### src/rtl/pressure_sample_tx.sv
// Pressure sample serial transmitter: start, data LSB first, optional parity, stop.
// Ports: clk, reset (sync, active high), tx_data/tx_valid/tx_ready handshake,
//        tx serial line (idle high), busy, frame_done (1-cycle pulse after stop).
module pressure_sample_tx #(
  parameter int DATA_WIDTH   = 8,
  parameter int CLKS_PER_BIT = 16,
  parameter int PARITY_EN    = 0,
  parameter int PARITY_ODD   = 0
) (
  input  logic                  clk,
  input  logic                  reset,
  input  logic [DATA_WIDTH-1:0] tx_data,
  input  logic                  tx_valid,
  output logic                  tx_ready,
  output logic                  tx,
  output logic                  busy,
  output logic                  frame_done
);

  localparam int CW = (CLKS_PER_BIT > 1) ? $clog2(CLKS_PER_BIT) : 1;
  localparam int BW = (DATA_WIDTH > 1) ? $clog2(DATA_WIDTH) : 1;
  localparam logic [CW-1:0] CNT_LAST = CW'(CLKS_PER_BIT - 1);
  localparam logic [BW-1:0] BIT_LAST = BW'(DATA_WIDTH - 1);

  typedef enum logic [2:0] {
    IDLE,
    START,
    DATA,
    PARITY,
    STOP
  } state_e;

  state_e                  state_q, state_d;
  logic [CW-1:0]           cnt_q, cnt_d;
  logic [BW-1:0]           bit_q, bit_d;
  logic [DATA_WIDTH-1:0]   shift_q, shift_d;
  logic                    par_q, par_d;
  logic                    tx_q, tx_d;
  logic                    done_q, done_d;
  logic                    tc;

  assign tc = (cnt_q == CNT_LAST);

  always_comb begin
    state_d = state_q;
    cnt_d   = cnt_q;
    bit_d   = bit_q;
    shift_d = shift_q;
    par_d   = par_q;
    done_d  = 1'b0;

    unique case (state_q)
      IDLE: begin
        cnt_d = '0;
        bit_d = '0;
        if (tx_valid) begin
          state_d = START;
          shift_d = tx_data;
          // parity fixed at accept so later tx_data changes cannot leak in
          par_d   = (^tx_data) ^ (PARITY_ODD != 0);
        end
      end
      START: begin
        cnt_d = tc ? '0 : cnt_q + 1'b1;
        if (tc) state_d = DATA;
      end
      DATA: begin
        cnt_d = tc ? '0 : cnt_q + 1'b1;
        if (tc) begin
          if (bit_q == BIT_LAST) begin
            bit_d   = '0;
            state_d = (PARITY_EN != 0) ? PARITY : STOP;
          end else begin
            bit_d   = bit_q + 1'b1;
            shift_d = shift_q >> 1;
          end
        end
      end
      PARITY: begin
        cnt_d = tc ? '0 : cnt_q + 1'b1;
        if (tc) state_d = STOP;
      end
      STOP: begin
        cnt_d = tc ? '0 : cnt_q + 1'b1;
        if (tc) begin
          state_d = IDLE;
          done_d  = 1'b1;
        end
      end
      default: begin
        state_d = IDLE;
        cnt_d   = '0;
        bit_d   = '0;
      end
    endcase

    // line level is a function of the state being entered, so tx stays registered
    unique case (state_d)
      START:   tx_d = 1'b0;
      DATA:    tx_d = shift_d[0];
      PARITY:  tx_d = par_d;
      default: tx_d = 1'b1;
    endcase
  end

  always_ff @(posedge clk) begin
    if (reset) begin
      state_q <= IDLE;
      cnt_q   <= '0;
      bit_q   <= '0;
      shift_q <= '0;
      par_q   <= 1'b0;
      tx_q    <= 1'b1;
      done_q  <= 1'b0;
    end else begin
      state_q <= state_d;
      cnt_q   <= cnt_d;
      bit_q   <= bit_d;
      shift_q <= shift_d;
      par_q   <= par_d;
      tx_q    <= tx_d;
      done_q  <= done_d;
    end
  end

  assign tx_ready   = (state_q == IDLE);
  assign busy       = ~tx_ready;
  assign tx         = tx_q;
  assign frame_done = done_q;

endmodule

### config.mk
export PLATFORM = asap7
export DESIGN_NAME = pressure_sample_tx
export DESIGN_NICKNAME = d
export VERILOG_FILES = /design/src/rtl/pressure_sample_tx.sv
export SDC_FILE = /design/constraint.sdc
export NUM_CORES = 1
export LEC_CHECK = 0
export ABC_CLOCK_PERIOD_IN_PS = 240
export BUFFER_PORTS_ARGS = -buffer_cell BUFx2_ASAP7_75t_R
export CAP_MARGIN = 40
export CELL_PAD_IN_SITES_DETAIL_PLACEMENT = 0
export CELL_PAD_IN_SITES_GLOBAL_PLACEMENT = 1
export CORE_MARGIN = 2
export CORE_UTILIZATION = 41
export CORNER = TC
export DETAILED_ROUTE_END_ITERATION = 6
export GPL_ROUTABILITY_DRIVEN = 0
export PLACE_DENSITY = 0.87
export SLEW_MARGIN = 25
export SYNTH_ARGS = -nofsm -noshare
export SYNTH_HDL_FRONTEND = slang
export SYNTH_SLANG_ARGS = --single-unit
### constraint.sdc
# times in ps, capacitances in fF
create_clock -name clk -period 240 [get_ports clk]
set_input_delay 12 -clock clk [delete_from_list [all_inputs] [get_ports clk]]
set_output_delay 12 -clock clk [all_outputs]
set_load 3 [all_outputs]
Word level (Yosys, flattened, before mapping)
Cells that the tools add are included.
- input port bits: 11
- output and inout port bits: 4
- memory bits (read-only): 0
- flip-flop bits (word level): 21
- logic and storage cells: 53
- memories kept: 0
- latch bits: 0
- RAM bits: 0
- muxes and demuxes: 18
- reduce and logical (&&, ||, !) cells: 9
- bitwise logic cells: 4
- magnitude comparators: 0
- $add $sub $neg: 2
- shift operators: 0
- equal/unequal tests: 12
- divide/modulo/power cells: 0
- multipliers: 0
- operators by type and width (kind ; count):
    3-bit two-way mux ; 8
    8-bit two-way mux ; 3
    8-bit case mux with 2 select lines ; 1
    3-bit case mux with 5 select lines ; 1
    3-bit by 2-bit equality test with 1-bit output (second input constant) ; 4
    8-bit parity ; 1
    3-bit by 1-bit equality test with 1-bit output (second input constant) ; 2
    3-bit equality test (second input constant) ; 2
    2-bit != test (second input constant) ; 3
    3-bit case mux with 2 select lines ; 1
    3-bit OR reduction ; 2
    4-bit by 1-bit adder with 4-bit output (second input constant) ; 1
    4-bit equality test (second input constant) ; 1
    1-bit inverter ; 4
    4-bit AND reduction ; 1
    4-bit OR reduction ; 1
    3-bit by 1-bit adder with 3-bit output (second input constant) ; 1
    3-bit zero test ; 1
    1-bit two-way mux ; 3
    1-bit case mux with 3 select lines ; 1
    2-bit AND reduction ; 1
    2-bit nonzero test ; 1
    2-bit OR reduction ; 1

Depth between registers and ports, before layout
Gate-level depths: netlist of the first run.
- depth in word-level cells: 6
- depth in mapped cells: 8
- gate-level depth less buffers: 6

Least setup slack after synthesis of the first run
OpenSTA, ideal clock, no wires.
- kind: flip-flop to flip-flop
- start: register cnt_q[0]
- end: register bit_q[2]
- path buffers: 1
- required time: 221.8 ps
- arrival time: 247.0 ps
- cell stages (with the launch flop): 8
- clock period less this slack: 265.2 ps
- setup time: 18.2 ps
- setup slack: -25.2 ps
- cells stage by stage: DFFHQNx1 > OR4x1 > BUFx6f > AO21x1 > AO21x1 > OR3x1 > AO221x1 > INVx1
- cells in the longest elaborated chain, start to end: 3
- ends and longest elaborated chain (what ; line ; RTL):
    from (decl) ; 34 ; logic [CW-1:0] cnt_q, cnt_d;
    from (signal assigned) ; 117 ; cnt_q <= cnt_d;
    4-bit equality test ; 42 ; assign tc = (cnt_q == CNT_LAST);
    2-bit != test (no source line) ; - ;
    2-bit AND reduction (no source line) ; - ;
    to (signal assigned) ; 118 ; bit_q <= bit_d;
    to (decl) ; 35 ; logic [BW-1:0] bit_q, bit_d;
Every way passes these cells.
A chain may end at the register's enable or synchronous reset.

Final worst setup path of the first run
- start: register cnt_q[2]
- end: register shift_q[4]
- cells in the longest elaborated chain, start to end: 3
- ends and longest elaborated chain (what ; line ; RTL):
    4-bit equality test ; 42 ;
    2-bit != test (no source line) ; - ;
    4-bit AND reduction (no source line) ; - ;
    to (signal assigned) ; 119 ; shift_q <= shift_d;
    to (decl) ; 36 ; logic [DATA_WIDTH-1:0] shift_q, shift_d;
Every way passes these cells.

==> flow_summary.yaml, run 1 <==
route:
  drtPass1Iterations: 3
  drcViolationCount: 0
  vias: 1184
  via_per_inst: 5.78
  drt-wirelength-per-cell_um: 1.43
  antenna_left: 0
  drtIter0Drc: 17
  drt_wl_total_um: 294
final_layout:
  stdcell_count: 205
  finish.instance_area_um2: 21.0
  nets: 173
  final_util_pct: 56.9
  fill_cells: 168
  antenna_cells: 0
  drive_gt1_share_pct: 49.1
  seqCellArea_um2: 6.12
  syn2layout_area_growth_pct: 29.1
  multi_input_area_um2: 8.86
worst_setup_path:
  cp_max_fo: 7
  r2r-start: "cnt_q[2]"
  start_kind: "flip-flop"
  cp.required_ps: 273
  arrival_ps: 285
  crit_path_start: "cnt_q[2]"
  worst-r2r-setup-slack_ps: -12
  rr_endpoint: "shift_q[4]"
  endpoint_kind: "flip-flop"
  timing_worst_setup_path_type: "flip-flop to flip-flop"
  critPathCapture: "shift_q[4]"
  reg2regPathDepth: 6
outcome:
  status: "finished with violations"
  violations: "negative setup slack"
grt:
  grt-busiest-layer: "M2"
  grt_use_m4_pct: 1.60
  use_m3_pct: 6.65
  grt_pass1_wl_um: 494
  grt_overflow_total: 0
  grt_max_degree: 12
  globalRoutem2Util_pct: 7.25
  grt_pass1_vias: 1127
  grt_usage_pct: 3.38
power_and_ir_drop:
  vdd_drop_max_uv: 2900
  power.density_nw_per_um2: 10100
  leakagePower_nw: 19.2
logic_synthesis:
  synth_cell_types: 29
  post-synth-top-count-cell: "DFFHQNx1"
  netlist_top_cells_area: "DFFHQNx1 38%, AOI211x1 7.5%, XNOR2x2 6.9%"
  yosysTopAreaCellShare_pct: 37.7
  ys.flop_type: "DFFHQNx1"
  synthArstFlopShare_pct: 0
  synth-seq-cells: 21
  synth_area_um2: 16.3
  synth_area_per_cell_um2: 0.138
  synth.largest_area_cell: "DFFHQNx1"
  yosysSeqAreaShare_pct: 37.7
  syn_inst: 118
  ys_top_cells_by_count: "21 x DFFHQNx1, 14 x INVx1, 9 x AND3x1"
  syn_nets: 129
  yosysWarnings: 1
cts:
  cts_buffers: 3
  clock_tree.htree_level_count: 1
  cts_buffer_depth: 2
  path_clk_slew_ps: 35
  cts_tree: "done"
  cts_root_buffer: "BUFx2"
  clock_latency_ps: 46
  cts_num_sinks: 21
timing:
  rsz0062_at_grt: "yes"
  relSlewSlack_pct: 86.2
  finalSetupTns_ps: -93.3
  worst_slew_pin_slew_ps: 44.1
  setup_viol: 10
  hold_viol_final: 0
  fin_crit_ps: 252
  finalWorstSetupSlack_ps: -11.8
  clock.fmax_ghz: 3.97
  period_share_pct: 105
  skew_ps: 3.73
  slew_violations: 0
die:
  ios: 15
  core_area_um2: 36.9
  die-area_um2: 106
  die_h_um: 10.3
  num_rows: 22
  initial_core_util_pct: 44.1
  chipWidth_um: 10.3
hold_path:
  holdCritPathClass: "input port to flip-flop"
  worstHoldStart: "tx_data[7]"
placement:
  dp_hpwl_um: 230
  portBuffers: 14
  dpl_cell_area_um2: 19.8
  place_ws_ps: -21.6
  place_inst: 191
job:
  drv_cap: 0
## registers in the layout (all words and copies together) (netlist names)
register    count
par_q           1
cnt_q           4
tx              1
shift_q         8
frame_done      1
state_q         3
bit_q           3
## routing by layer
layer  part of all wire, %  vias up  wire [µm]
M7                       0        -          0
M1                       -      496          -
M4                     8.8        7         26
M5                     2.7        0          8
M3                      48       53        141
M6                       0        0          0
M2                      40      628        118
## cell families after synthesis
group,synth area share (%)
DFF,37.7
and+or+nand+nor,22.2
buffers and inverters,7.89
xor gates and xnor gates,7.89
AOI/OAI and AO/OA,24.3
## timing repair
item	in CTS	in global routing
resized for setup	2	0
setup endpoints to repair	11	11
setup buffers	3	4
hold endpoints to repair	8	0
pin swaps	7	7
hold buffers	3	0
## worst min-delay path by stage
stage / endpoint / slack, ps / cells after the start
floorplan: frame_done / 29 / 2
global placement: shift_q[1] / 49 / 2
detailed placement: shift_q[3] / 49 / 2
CTS: shift_q[7] / 3 / 3
global route: shift_q[7] / 3 / 3
finish: shift_q[7] / 4 / 3
## where the power goes
group	switching, mW	internal [mW]	total, mW
logic	0.0219	0.0296	0.0515
clock network	0.0313	0.0171	0.0484
registers	0.00256	0.109	0.111
## cell usage in the layout, fill, tap and decap left out
cell      netlist  final
OA211x2         7      7
OR4x1           2      1
OR3x1           4      4
XOR2x2          1      1
AOI211x1        7      7
OA21x2          2      2
AO221x1         1      1
AND4x1          1      1
NOR3x1          1      1
NAND2x1         7      7
NOR2x1          4      4
AO21x1          5      5
XNOR2x2         7      7
BUFx2           2     21
OA222x2         1      1
OR4x2           0      1
NAND2x2         1      1
INVx1          14     13
OR2x2           1      1
BUFx3           1     26
INVx2           0      1
DFFHQNx1       21     21
AND3x1          9      9
AND4x2          1      1
OAI21x1         3      3
AND2x2          6      6
AO22x1          1      1
AND2x6          1      1
BUFx6f          3      2
AO32x1          2      2
AOI21x1         2      2
## critical path, cell delays in order (launching register included)
cell	delay [ps]
DFFHQNx1	59
OR4x2	60
BUFx3	26
OR2x2	26
BUFx6f	20
OA211x2	32
AOI211x1	15
## area by class of cell
class,count,area share [%]
multi-input cells,77,42.2
flip-flops and latches,21,29.2
repair buffers,45,18.1
well taps,44,6.11
inverters,14,2.99
clock buffers,4,1.39
## through the flow
stage	total power [mW]	hold WS, ps
after floorplan	0.151	29.1
after global placement	0.165	48.5
after detailed placement	0.166	48.9
after CTS	0.212	3.11
after global routing	0.217	2.64
final	0.211	3.75
(Power assumes the default switching activity.)
==> run 2: changes to the inputs <==
- ABC_AREA: not set -> 1
==> run 2 against run 1 <==
Net effect: clock power grew 31%; clock-buffer cell count is the same; setup slack gained 7.9 ps; combinational power grew 35%; sequential power grew 4%; sequential share of layout area shrank 3.2 points; critical path depth grew 1; largest cell class unchanged; non-clock buffer count shrank 1; final cell count grew 15%; first-iteration DRC count shrank 65%; critical endpoint is now bit_q[2]; the run still ends with negative setup slack unresolved; global-route usage grew 0.32 points; hold slack lost 2.3 ps.
==> flow_summary.yaml, run 2 <==
final_layout:
  antenna_cells: 0
  fill_cells: 203
  stdcell_count: 235
  syn2layout_area_growth_pct: 30.6
  largest_register_ff_count: 8
  final_common_cell: "INVx1"
  final_cell_mix: "24 x INVx1, 23 x BUFx2, 20 x DFFHQNx1, 18 x BUFx3, 15 x NOR2x1"
  nets: 199
  regMostFlops: "shift_q"
  reg_top3: "shift_q: 8 flops, cnt_q: 4 flops"
  drive_gt1_share_pct: 46.5
route:
  drt-wirelength-per-cell_um: 1.42
  vias: 1292
  drtIter0Drc: 6
  drt_wl_total_um: 333
  drcViolationCount: 0
  via_per_inst: 5.50
  drtPass1Iterations: 2
  antenna_left: 0
cts:
  path_clk_slew_ps: 39
  cts_buffer_depth: 2
  clock_tree.htree_level_count: 1
  cts_root_buffer: "BUFx2"
  cts_tree: "done"
  clock_latency_ps: 48
  cts_num_sinks: 21
  cts_buffers: 3
timing:
  finalSetupTns_ps: -7.56
  setup_viol: 3
  relSlewSlack_pct: 81.7
  worst_slew_pin_slew_ps: 58.7
  clock.fmax_ghz: 4.10
  hold_ws_ps: 1.44
  slew_violations: 0
  skew_ps: 4.83
  hold_viol_final: 0
  fin_crit_ps: 244
  finalWorstSetupSlack_ps: -3.92
  rsz0062_at_grt: "yes"
  period_share_pct: 102
power_and_ir_drop:
  sw_frac_of_total_pct: 28.2
  share_comb_of_total_power_pct: 28.1
  vdd_drop_max_uv: 2900
  p_int_mw: 0.177
  netSwitchingPower_mw: 0.0698
  power.density_nw_per_um2: 10500
  pwr-share-seq_pct: 46.3
  leakagePower_nw: 21.9
  clock_power_share_pct: 25.5
grt:
  globalRoutem2Util_pct: 7.23
  grt_use_m4_pct: 1.00
  grt_pass1_vias: 1298
  grt_pass1_wl_um: 547
  use_m3_pct: 8.11
  grt_max_degree: 13
  grt_usage_pct: 3.70
  grt_overflow_total: 0
  grt-busiest-layer: "M3"
die:
  die-area_um2: 113
  die_h_um: 10.6
  initial_core_util_pct: 42.3
  chipWidth_um: 10.6
  core_area_um2: 42.7
  num_rows: 24
  ios: 15
logic_synthesis:
  syn_nets: 154
  syn_inst: 143
  synth.largest_area_cell: "DFFHQNx1"
  ys_top_cells_by_count: "25 x INVx1, 21 x DFFHQNx1, 17 x NOR2x1, 12 x OA21x2, 11 x NAND2x1"
  yosysTopAreaCellShare_pct: 33.9
  synth_cell_types: 26
  yosysSeqAreaShare_pct: 33.9
  yosysWarnings: 1
  synth_area_um2: 18.1
  netlist_top_cells_area: "DFFHQNx1 34%, NOR2x1 8.2%, OA21x2 6.8%"
  synth-seq-cells: 21
  ys.flop_type: "DFFHQNx1"
  post-synth-top-count-cell: "INVx1"
  synthArstFlopShare_pct: 0
  synth_area_per_cell_um2: 0.126
hold_path:
  holdCritPathClass: "input port to flip-flop"
  worstHoldStart: "tx_data[3]"
  worstHoldPathCells: 3
  min_to: "shift_q[3]"
worst_setup_path:
  arrival_ps: 281
  cp_max_fo: 5
  r2r-start: "state_q[2]"
  cp.required_ps: 277
  timing_worst_setup_path_type: "flip-flop to flip-flop"
  worst-r2r-setup-slack_ps: -4
  rr_endpoint: "bit_q[2]"
  reg2regPathDepth: 7
  endpoint_kind: "flip-flop"
  start_kind: "flip-flop"
placement:
  place_inst: 217
  portBuffers: 14
  dp_hpwl_um: 266
outcome:
  violations: "negative setup slack"
  status: "finished with violations"
job:
  drv_cap: 0
==> run 2: changes by cell type after synthesis, sizes merged, moves of 4 or more <==
cell / delta
AOI211: -7
AO32: +4
XOR2: +5
INV: +12
OA211: -5
OA21: +10
AND3: -4
NOR2: +17
AOI21: +4
XNOR2: -5
==> run 2: cell type report <==
| type | count | area, µm² | share of cell area [%] |
|---|---|---|---|
| Multi-Input combinational cell | 92 | 10.6 | 44.9 |
| Tap cell | 48 | 1.40 | 5.93 |
| Timing Repair Buffer | 44 | 3.88 | 16.4 |
| Sequential cell | 21 | 6.14 | 26.0 |
| Inverter | 26 | 1.18 | 5.00 |
| Clock buffer | 4 | 0.423 | 1.79 |
==> run 2: worst max path at each step <==
stage / startpoint / endpoint / slack [ps] / cells after the start
floorplan: state_q[1] / tx / -7 / 7
global placement: state_q[2] / bit_q[2] / 2 / 6
detailed placement: state_q[2] / bit_q[2] / -4 / 6
CTS: state_q[2] / bit_q[2] / -3 / 7
global route: state_q[2] / bit_q[2] / -12 / 7
finish: state_q[2] / bit_q[2] / -4 / 7
==> run 2: stage by stage <==
step | area [µm²] | total power [mW] | setup WS, ps | utilization [%]
floorplan | 18.2 | 0.170 | -6.79 | -
global placement | 21.6 | 0.182 | 1.78 | 50.5
detailed placement | 21.6 | 0.183 | -4.46 | 50.5
CTS | 23.1 | 0.245 | -2.96 | 54.2
global route | 23.6 | 0.254 | -11.9 | 55.3
finish | 23.6 | 0.247 | -3.92 | 55.3
==> run 2: timing repair <==
item / 4_1_cts / 5_1_grt
pin swaps: 9 / 12
hold endpoints to repair: 5 / 3
gates resized for setup: 4 / 6
hold buffers: 5 / 3
setup buffers: 5 / 1
endpoints found under the setup margin: 4 / 12
==> run 2: cell families after synthesis <==
| family | count (synthesis) | share of synthesized area [%] |
|---|---|---|
| simple gates | 51 | 29.4 |
| compound gates | 33 | 20.5 |
| flops | 21 | 33.9 |
| buf+inv | 30 | 9.19 |
| xor+xnor | 8 | 7.10 |
==> run 2: critical path, stage by stage, from the launching register on <==
cell and delay (ps):
DFFHQNx1 71, BUFx6f 27, NAND3x2 17, AOI21x1 31, NOR2x1 26, NAND2x1 18, OAI21x1 14, AND3x1 27
==> run 2: layer usage <==
layer	routed length, µm	share of wire [%]
M4	18	5.4
M6	0	0
M3	174	52
M5	19	5.7
M7	0	0
M2	119	36
==> run 2: power groups by stage <==
stage	clock network [mW]	logic, mW	registers (mW)
after floorplan	0	0.0509	0.119
after global placement	0	0.0631	0.119
after detailed placement	0	0.0640	0.119
after CTS	0.0634	0.0671	0.115
after global routing	0.0664	0.0730	0.115
final	0.0632	0.0696	0.115
==> run 3: changes to the inputs <==
- ABC_CLOCK_PERIOD_IN_PS: 240 -> 200
- clock period: 240 -> 200 ps (I/O delays scaled with it)
==> run 3 against run 2 <==
Net effect: the flow still finishes with violations (negative setup slack); wire length grew 7.5%; combinational power up 32%; critical path depth grew 1; clock skew down 0.92 ps; setup slack lost 32 ps; sequential power rose by 19%; final cell count grew 4.3%; non-clock buffer count increased by 9; clock-buffer cell count stayed put; utilization up 3.4 points; critical endpoint is now tx; largest cell class unchanged.
==> flow_summary.yaml, run 3 (synthesized netlist as in run 2, its figures left out) <==
final_layout:
  final_cell_mix: "24 x BUFx3, 22 x INVx1, 22 x BUFx2, 20 x DFFHQNx1, 16 x NOR2x1"
  syn2layout_area_growth_pct: 38.6
  largest_register_ff_count: 8
  nets: 209
  regMostFlops: "shift_q"
  stdcell_count: 245
  final_util_pct: 58.7
  drive_gt1_share_pct: 50.8
  finish.instance_area_um2: 25.1
  reg_top3: "shift_q: 8 flops, cnt_q: 4 flops"
  antenna_cells: 0
  final_common_cell: "BUFx3"
cts:
  cts_root_buffer: "BUFx2"
  cts_num_sinks: 21
  clock_latency_ps: 47
  cts_buffer_depth: 2
  cts_buffers: 3
  cts_tree: "done"
  clock_tree.htree_level_count: 1
  path_clk_slew_ps: 35
grt:
  grt_overflow_total: 0
  grt_pass1_vias: 1402
  grt_max_degree: 12
  grt_usage_pct: 4.15
  grt_pass1_wl_um: 605
hold_path:
  holdCritPathClass: "input port to flip-flop"
  worstHoldStart: "tx_data[1]"
  min_to: "shift_q[1]"
  worstHoldPathCells: 3
worst_setup_path:
  cp.required_ps: 235
  critPathTopFamily: "flip-flops"
  path_buf_inv: 2
  crit_path_start: "state_q[1]"
  cp_max_fo: 5
  cp_slowest_cell: "DFFHQNx2"
  critical_path.cell_chain: "INVx3 -> NAND3x2 -> AOI21x1 -> BUFx3 -> OAI21x1 -> NAND2x1 -> OAI21x1 -> OAI21x1"
  reg2regPathDepth: 8
  critPathMaxStageDelay_ps: 73
  worst-r2r-setup-slack_ps: -36
  r2r-start: "state_q[1]"
  crit_top_cell: "OAI21x1"
  start_kind: "flip-flop"
  arrival_ps: 271
  timing_worst_setup_path_type: "flip-flop to flip-flop"
  endpoint_kind: "flip-flop"
  rr_endpoint: "tx"
die:
  core_area_um2: 42.7
  die-area_um2: 113
  die_h_um: 10.6
  initial_core_util_pct: 42.3
  chipWidth_um: 10.6
  ios: 15
  num_rows: 24
timing:
  hold_ws_ps: 1.48
  setup_viol: 21
  hold_viol_final: 0
  skew_ps: 3.91
  rsz0062_at_grt: "yes"
  worst_slew_pin_slew_ps: 59.9
  clock.fmax_ghz: 4.24
  relSlewSlack_pct: 81.3
  slew_violations: 0
  fin_crit_ps: 236
  period_share_pct: 118
  finalWorstSetupSlack_ps: -36.0
outcome:
  violations: "negative setup slack"
  status: "finished with violations"
power_and_ir_drop:
  share_comb_of_total_power_pct: 31.9
  netSwitchingPower_mw: 0.0840
  power.density_nw_per_um2: 11500
  p_int_mw: 0.203
  clock_power_share_pct: 20.3
  pwr-share-seq_pct: 47.7
  leakagePower_nw: 25.1
  sw_frac_of_total_pct: 29.3
  vdd_drop_max_uv: 2660
route:
  drtPass1Iterations: 3
  drt_wl_total_um: 358
  drt-wirelength-per-cell_um: 1.46
  drtIter0Drc: 29
  antenna_left: 0
  drcViolationCount: 0
  via_per_inst: 5.53
  vias: 1356
placement:
  dp_hpwl_um: 274
  portBuffers: 14
  dpl_cell_area_um2: 22.7
  place_inst: 226
job:
  drv_cap: 0
==> run 3: worst max-delay path by stage <==
stage | end | slack (ps) | depth (start not counted)
global placement | tx | -35 | 8
floorplan | tx | -47 | 7
finish | tx | -36 | 8
detailed placement | bit_q[2] | -36 | 7
global route | tx | -44 | 8
CTS | bit_q[0] | -35 | 6
==> run 3: worst reg2reg max path, stage by stage (launching register included) <==
cell      delay (ps)
DFFHQNx2          73
INVx3             16
NAND3x2           16
AOI21x1           35
BUFx3             30
OAI21x1           11
NAND2x1           16
OAI21x1           13
OAI21x1           14
==> run 3: per-stage QoR <==
step | power, mW | setup TNS (ps) | setup WS [ps]
floorplan | 0.204 | -439 | -46.6
global placement | 0.222 | -453 | -34.7
detailed placement | 0.223 | -515 | -36.4
CTS | 0.287 | -496 | -35.3
global route | 0.296 | -659 | -44.1
finish | 0.287 | -509 | -36.0
==> run 3: power by group through the flow <==
stage / Sequential [mW] / Combinational [mW] / Clock [mW]
floorplan: 0.142 / 0.0614 / 0
global placement: 0.142 / 0.0791 / 0
detailed placement: 0.143 / 0.0803 / 0
CTS: 0.137 / 0.0903 / 0.0596
global route: 0.137 / 0.0957 / 0.0632
finish: 0.137 / 0.0917 / 0.0583
==> run 3: per-layer routing <==
layer / global-route usage (%) / wire length, µm / vias up
M7: 0 / 0 / -
M6: 0 / 0 / 0
M5: 2.03 / 25 / 0
M4: 1.58 / 21 / 15
M3: 8.42 / 176 / 50
M2: 8.15 / 135 / 723
M1: - / - / 568
==> run 3: cell type report <==
class | count | area [µm²]
Fill cell | 218 | 17.6
Timing Repair Buffer | 53 | 5.02
Clock buffer | 4 | 0.292
Timing Repair inverter | 1 | 0.0875
Multi-Input combinational cell | 92 | 10.8
Sequential cell | 21 | 6.14
Tap cell | 48 | 1.40
Inverter | 26 | 1.28
==> run 3: repair_timing <==
item | CTS | global route
pin swaps | 11 | 9
setup buffers | 6 | 2
hold endpoints to repair | 6 | 2
hold buffers | 4 | 2
cloned | 1 | 0
resized for setup | 21 | 2
endpoints found under the setup margin | 21 | 22
